===== src/rtl/shift_exec_stage.sv =====
// Two-stage pipelined shift/rotate unit with valid/ready handshake and flush.
// Define SHIFT_PERF_CNT_EN to build the completed-op and stall counters.
module shift_exec_stage #(
   parameter int unsigned SHAMT_WIDTH = 4,
   localparam int unsigned WIDTH = 2 ** SHAMT_WIDTH
) (
   input  logic             clk,
   input  logic             rst_n,
   input  logic             flush,
   input  logic             in_valid,
   output logic             in_ready,
   input  logic [WIDTH-1:0] in_data,
   input  logic [WIDTH-1:0] in_shamt,
   input  logic [1:0]       in_op,
   output logic             out_valid,
   input  logic             out_ready,
   output logic [WIDTH-1:0] out_data,
   output logic [15:0]      perf_done,
   output logic [15:0]      perf_stall
);

   typedef enum logic [1:0] {
      OpRol = 2'b00,
      OpSll = 2'b01,
      OpRor = 2'b10,
      OpSrl = 2'b11
   } op_e;

   logic                   s1_valid_q;
   logic [WIDTH-1:0]       s1_data_q;
   op_e                    s1_op_q;
   logic [SHAMT_WIDTH-1:0] s1_amt_q;
   logic                   s1_zero_q;

   logic                   s2_valid_q;
   logic [WIDTH-1:0]       s2_data_q;

   logic                   s1_adv;
   logic                   s2_adv;
   logic                   in_xfer;
   logic                   out_xfer;
   logic                   in_oor;
   logic                   in_is_shift;
   logic [WIDTH-1:0]       result;
   logic [2*WIDTH-1:0]     dbl;
   logic [2*WIDTH-1:0]     rotl_w;
   logic [2*WIDTH-1:0]     rotr_w;

   assign s2_adv   = !s2_valid_q || out_ready;
   assign s1_adv   = !s1_valid_q || s2_adv;
   assign in_ready = s1_adv && rst_n && !flush;
   assign in_xfer  = in_valid && in_ready;
   assign out_xfer = s2_valid_q && out_ready;

   assign out_valid = s2_valid_q;
   assign out_data  = s2_data_q;

   // Low amount bits are the rotate modulus and the in-range shift amount alike.
   assign in_oor      = |in_shamt[WIDTH-1:SHAMT_WIDTH];
   assign in_is_shift = in_op[0];

   always_comb begin
      dbl    = {s1_data_q, s1_data_q};
      rotl_w = dbl << s1_amt_q;
      rotr_w = dbl >> s1_amt_q;
      result = '0;
      unique case (s1_op_q)
         OpRol:   result = rotl_w[2*WIDTH-1:WIDTH];
         OpSll:   result = s1_data_q << s1_amt_q;
         OpRor:   result = rotr_w[WIDTH-1:0];
         OpSrl:   result = s1_data_q >> s1_amt_q;
         default: result = '0;
      endcase
      if (s1_zero_q) begin
         result = '0;
      end
   end

   always_ff @(posedge clk) begin
      if (!rst_n) begin
         s1_valid_q <= 1'b0;
         s1_data_q  <= '0;
         s1_op_q    <= OpRol;
         s1_amt_q   <= '0;
         s1_zero_q  <= 1'b0;
         s2_valid_q <= 1'b0;
         s2_data_q  <= '0;
      end else begin
         if (flush) begin
            s1_valid_q <= 1'b0;
         end else if (s1_adv) begin
            s1_valid_q <= in_valid;
         end
         if (in_xfer) begin
            s1_data_q <= in_data;
            s1_op_q   <= op_e'(in_op);
            s1_amt_q  <= in_shamt[SHAMT_WIDTH-1:0];
            s1_zero_q <= in_is_shift && in_oor;
         end

         if (flush) begin
            s2_valid_q <= 1'b0;
         end else if (s2_adv) begin
            s2_valid_q <= s1_valid_q;
         end
         // Data only moves with a real op so out_data holds while idle.
         if (!flush && s2_adv && s1_valid_q) begin
            s2_data_q <= result;
         end
      end
   end

`ifdef SHIFT_PERF_CNT_EN
   logic [15:0] done_q;
   logic [15:0] stall_q;

   always_ff @(posedge clk) begin
      if (!rst_n) begin
         done_q  <= '0;
         stall_q <= '0;
      end else begin
         if (out_xfer && (done_q != 16'hFFFF)) begin
            done_q <= done_q + 16'd1;
         end
         if (s2_valid_q && !out_ready && (stall_q != 16'hFFFF)) begin
            stall_q <= stall_q + 16'd1;
         end
      end
   end

   assign perf_done  = done_q;
   assign perf_stall = stall_q;
`else
   logic unused_xfer;
   assign unused_xfer = out_xfer;
   assign perf_done   = '0;
   assign perf_stall  = '0;
`endif

endmodule


===== config.mk =====
export PLATFORM = ihp-sg13g2
export DESIGN_NAME = shift_exec_stage
export DESIGN_NICKNAME = d
export VERILOG_FILES = /design/src/rtl/shift_exec_stage.sv
export SDC_FILE = /design/constraint.sdc
export NUM_CORES = 1
export LEC_CHECK = 0
export BUFFER_PORTS_ARGS = -buffer_cell sg13g2_buf_2
export CAP_MARGIN = 15
export CORE_ASPECT_RATIO = 0.7
export CORE_UTILIZATION = 30
export DETAILED_ROUTE_END_ITERATION = 10
export PLACE_DENSITY = 0.45
export SYNTH_ARGS = -nofsm -noshare
export SYNTH_HDL_FRONTEND = slang
export SYNTH_SLANG_ARGS = --single-unit

===== constraint.sdc =====
create_clock -name clk -period 2.35 [get_ports clk]
set_input_delay 0.1175 -clock clk [delete_from_list [all_inputs] [get_ports clk]]
set_output_delay 0.1175 -clock clk [all_outputs]
set_load 0.005 [all_outputs]

Yosys cells after proc, flatten, opt, wreduce, memory -nomap -nowiden
Cells that the tools add are included.
Operators by class
  bitwise gates (word level): 1
  equality and inequality tests: 3
  reductions and logical operators: 14
  shifts and indexed selects: 4
  mux-type cells: 2
Operator list (number)
  case mux 16 bit (4 select lines): 1
  << shifter 32 x 4 -> 32 bit: 1
  right shift 32 x 4 -> 16 bit: 1
  2-to-1 mux 16 bit: 1
  << shifter 16 x 4 -> 16 bit: 1
  right shift 16 x 4 -> 16 bit: 1
  OR reduction 12 bit: 1
  logical AND 1 bit: 6
  == test 2 bit (second input constant): 2
  logical NOT 1 bit: 3
  == test 2 x 1 -> 1 bit (second input constant): 1
  logical NOT 2 bit: 1
  logical OR 1 bit: 2
  OR reduction 2 bit: 1
  inverter 1 bit: 1
Storage, ports and cells
  input port bits: 39
  logic and storage cells: 31
  register bits: 41
  output and inout port bits: 50

Logic depth before layout (Yosys ltp)
  word-level depth: 6
  mapped depth: 9
  mapped depth without buffers: 6

Worst setup path before layout
No wires, ideal clock.
  kind: reg2reg
  start point: register s1_amt_q[2]
  end point: register s2_data_q[8] (netlist: out_data[8])
  cell stages (with the launch flop): 8
  required time: 2.231 ns
  path slack: 1.198 ns
  arrival: 1.033 ns
  clock period less this slack: 1.152 ns
  path buffers: 2
  library setup time: 0.119 ns
  path through: dfrbpq_1 > buf_4 > buf_8 > mux4_1 > mux2_1 > a221oi_1 > nor4_1 > a21o_1
Between the ends
  cells in the longest elaborated chain, start to end: 3
  elaborated cells between the ends (all ways): 6
  those cells by class: 4 x shift; 2 x mux
Ends and longest elaborated chain
  from (decl): RTL line 32  | logic [SHAMT_WIDTH-1:0] s1_amt_q;
  from (signal assigned): RTL line 97  | s1_amt_q <= in_shamt[SHAMT_WIDTH-1:0];
  right shift 16 x 4 -> 16 bit (tied with other cells): RTL line 71  | OpSrl: result = s1_data_q >> s1_amt_q;
  case mux 16 bit (4 select lines) (*): RTL line 67  | unique case (s1_op_q)
  2-to-1 mux 16 bit (*): RTL line 74  | if (s1_zero_q) begin
  to (signal assigned): RTL line 108  | s2_data_q <= result;
  to (decl): RTL line 36  | logic [WIDTH-1:0] s2_data_q;
Every way passes the cells marked *; elsewhere a longest branch is shown, timed or not.
A chain may end at the register's enable or synchronous reset.

Final worst setup path
  start point: register s1_amt_q[1]
  end point: register s2_data_q[3] (netlist: out_data[3])
Same word-level chain as after synthesis.

==> results_dict.tcl <==
set metrics [dict create \
    pre_cts_slack_ns 0.6819 \
    vias_per_cell 6.257 \
    setup_slack_ns 0.6521 \
    hold_class "in -> reg" \
    max-vdd-ir-drop_uv 4779 \
    path_class "reg -> reg" \
    die_w_um 222.2 \
    cts_sinks 41 \
    holdWs_ns 0.1227 \
    cts_buffer_depth 2 \
    root_buffer "buf_8" \
    yosys_warnings 1 \
    dieArea_um2 36900 \
    critPathLaunchType "flop" \
    antenna_found_initial 0 \
    area_delta_synth_final_pct 12.42 \
    drtIter0Drc 177 \
    start_util 0.3067 \
    worst_pin_slew_ns 0.4225 \
    num_tap_cells 0 \
    wire_per_inst_um 31.71 \
    grt_max_degree 9 \
    setup-tns-final_ns 0 \
    power_density_nw_per_um2 208.7 \
    drv_fanout 0 \
    metal3_length_um 8781 \
    place_area_um2 8025 \
    antenna_left 0 \
    syn_inst 452 \
    critPathArrivalTime_ns 1.75 \
    synth_ff_type "dfrbpq_1" \
    cts_tree "built" \
    ctsHtreeMaxLevel 3 \
    avgSynthCellArea_um2 16.29 \
    wirelength_um 18140 \
    first_global_vias 3924 \
    dp_hpwl_um 15210 \
    end_kind "flop" \
    cts_resized 0 \
    slew_viol_final 0 \
    post-synth-top-count-cell "mux2_1" \
    synth_area_leaders "dfrbpq_1 (27%), mux2_1 (17%), mux4_1 (14%)" \
    timing.fmax_mhz 589.0 \
    firstDrtPassIters 6 \
    diodes 0 \
    final_area_um2 8275 \
    holdBufCountCts 0 \
    synth_seq_area_share 0.2729 \
    finalCritPeriodShare 0.7225 \
    dieHeight_um 166.1 \
    worstPathRequired_ns 2.41 \
    crit_path_start "s1_amt_q[1]$_SDFFE_PN0P_" \
    yosys_register_bits 41 \
    grt_util_all_layers 0.06565 \
    period_needed_ns 1.698 \
    num_rows 34 \
    cts_setup_buffers 0 \
    synth_cell_types 36 \
    portBuffers 56 \
    worstHoldStart "in_valid" \
    clk_latency_ns 0.18 \
    core_area_um2 24000 \
    grt_pass1_wl_um 27960 \
    setup_viol 0 \
    hold_viol_final 0 \
    cts_buffers 9 \
    synth_top_area_cell "dfrbpq_1" \
    maxCapViolations 0 \
    crit_path_max_fanout 8 \
    drive_gt1_frac 0.1399 \
    status "completed" \
    num_vias 3579 \
    gp_congestion 0.4956 \
    synthTopCellsByCount "mux2_1 (69), buf_1 (52), dfrbpq_1 (41)" \
    drc 0 \
    grt.overflow.total 0 \
    maxSlewHeadroom 0.8315 \
    metal2_length_um 9092 \
    leakage_nw 1008 \
    netlist_area_um2 7361 \
    finClkSkew_ns 0.003525 \
    final_nets 606 \
    wl_metal4_um 242 \
    cts.clk_slew.worst_paths_ns 0.03 \
    timing.rr.start "s1_amt_q[1]$_SDFFE_PN0P_" \
    rsz0062_at_grt "no" \
    synthDominantCellAreaShare 0.2729 \
    ioPinCount 89 \
]
## metrics by stage
stage | power [mW] | cells | util
after floorplan | 1.181 | 523 | -
after global placement | 1.234 | 556 | 0.3344
after detailed placement | 1.234 | 556 | 0.3344
after CTS | 1.739 | 572 | 0.3449
after global routing | 1.799 | 572 | 0.3449
final | 1.727 | 572 | 0.3449
## logic make-up after synthesis
kind of cell / Yosys count / share of synthesized area
DFF: 41 / 0.2729
buffers and inverters: 91 / 0.1154
muxes: 97 / 0.3126
AOI/OAI and AO/OA: 80 / 0.1244
other: 2 / 0.001972
and+or+nand+nor: 141 / 0.1728
## final timing paths
check / end / slack (ns) / depth (start not counted)
worst max-delay path: out_data[3]$_SDFFE_PN0P_ / 0.65 / 8
worst min-delay path: s1_valid_q$_SDFFE_PP0P_ / 0.12 / 3
worst min register to register: out_data[10]$_SDFFE_PN0P_ / 0.30 / 2
worst max register to register: out_data[3]$_SDFFE_PN0P_ / 0.65 / 8
## final cells by class
| type | instances | area, um^2 |
|---|---|---|
| inverter | 10 | 63.50 |
| clock inverter | 7 | 38.10 |
| multi-input combinational | 318 | 4489 |
| sequential | 41 | 2009 |
| clock buffer | 9 | 212.3 |
| tie | 73 | 529.8 |
| timing repair buffer | 114 | 934.4 |
| fill | 1603 | 15720 |
## routing by layer
metal,GRT usage,vias up,part of all wire
Metal1,-,1840,-
Metal2,0.1453,1683,0.50
Metal3,0.1186,52,0.48
Metal4,0.0004651,4,0.013
Metal5,0,-,0.0010
## placed cells by master (no fill, tap or decap), types with 8 or more instances in the layout
master	n
buf_1	55
dfrbpq_1	41
and2_1	31
nor3_1	8
nand3_1	15
a221oi_1	23
nor2b_1	10
nor2_1	22
mux2_1	69
o21ai_1	16
inv_1	14
mux4_1	27
a21oi_1	18
a22oi_1	11
tielo	32
buf_8	9
nand2b_1	10
nand2_1	22
buf_2	59
a21o_1	11
tiehi	41
## sequential cells by signal, summed over array words and instances (netlist names)
register,cells
s1_amt_q,4
out_valid,1
s1_zero_q,1
out_data,16
s1_valid_q,1
s1_op_q,2
s1_data_q,16
## critical path, stage by stage (launching register included)
cell and delay (ns):
dfrbpq_1 0.28, buf_1 0.23, buf_1 0.23, buf_1 0.21, nand3_1 0.11, and2_1 0.10
a221oi_1 0.23, o21ai_1 0.12, nand3_1 0.06
## power breakdown
| part | total, mW | switching, mW | internal [mW] |
|---|---|---|---|
| Sequential | 0.978 | 0.0134 | 0.965 |
| Combinational | 0.251 | 0.125 | 0.127 |
| Clock | 0.497 | 0.206 | 0.290 |
| Total | 1.73 | 0.344 | 1.38 |
Power figures use the tool's default switching activity.
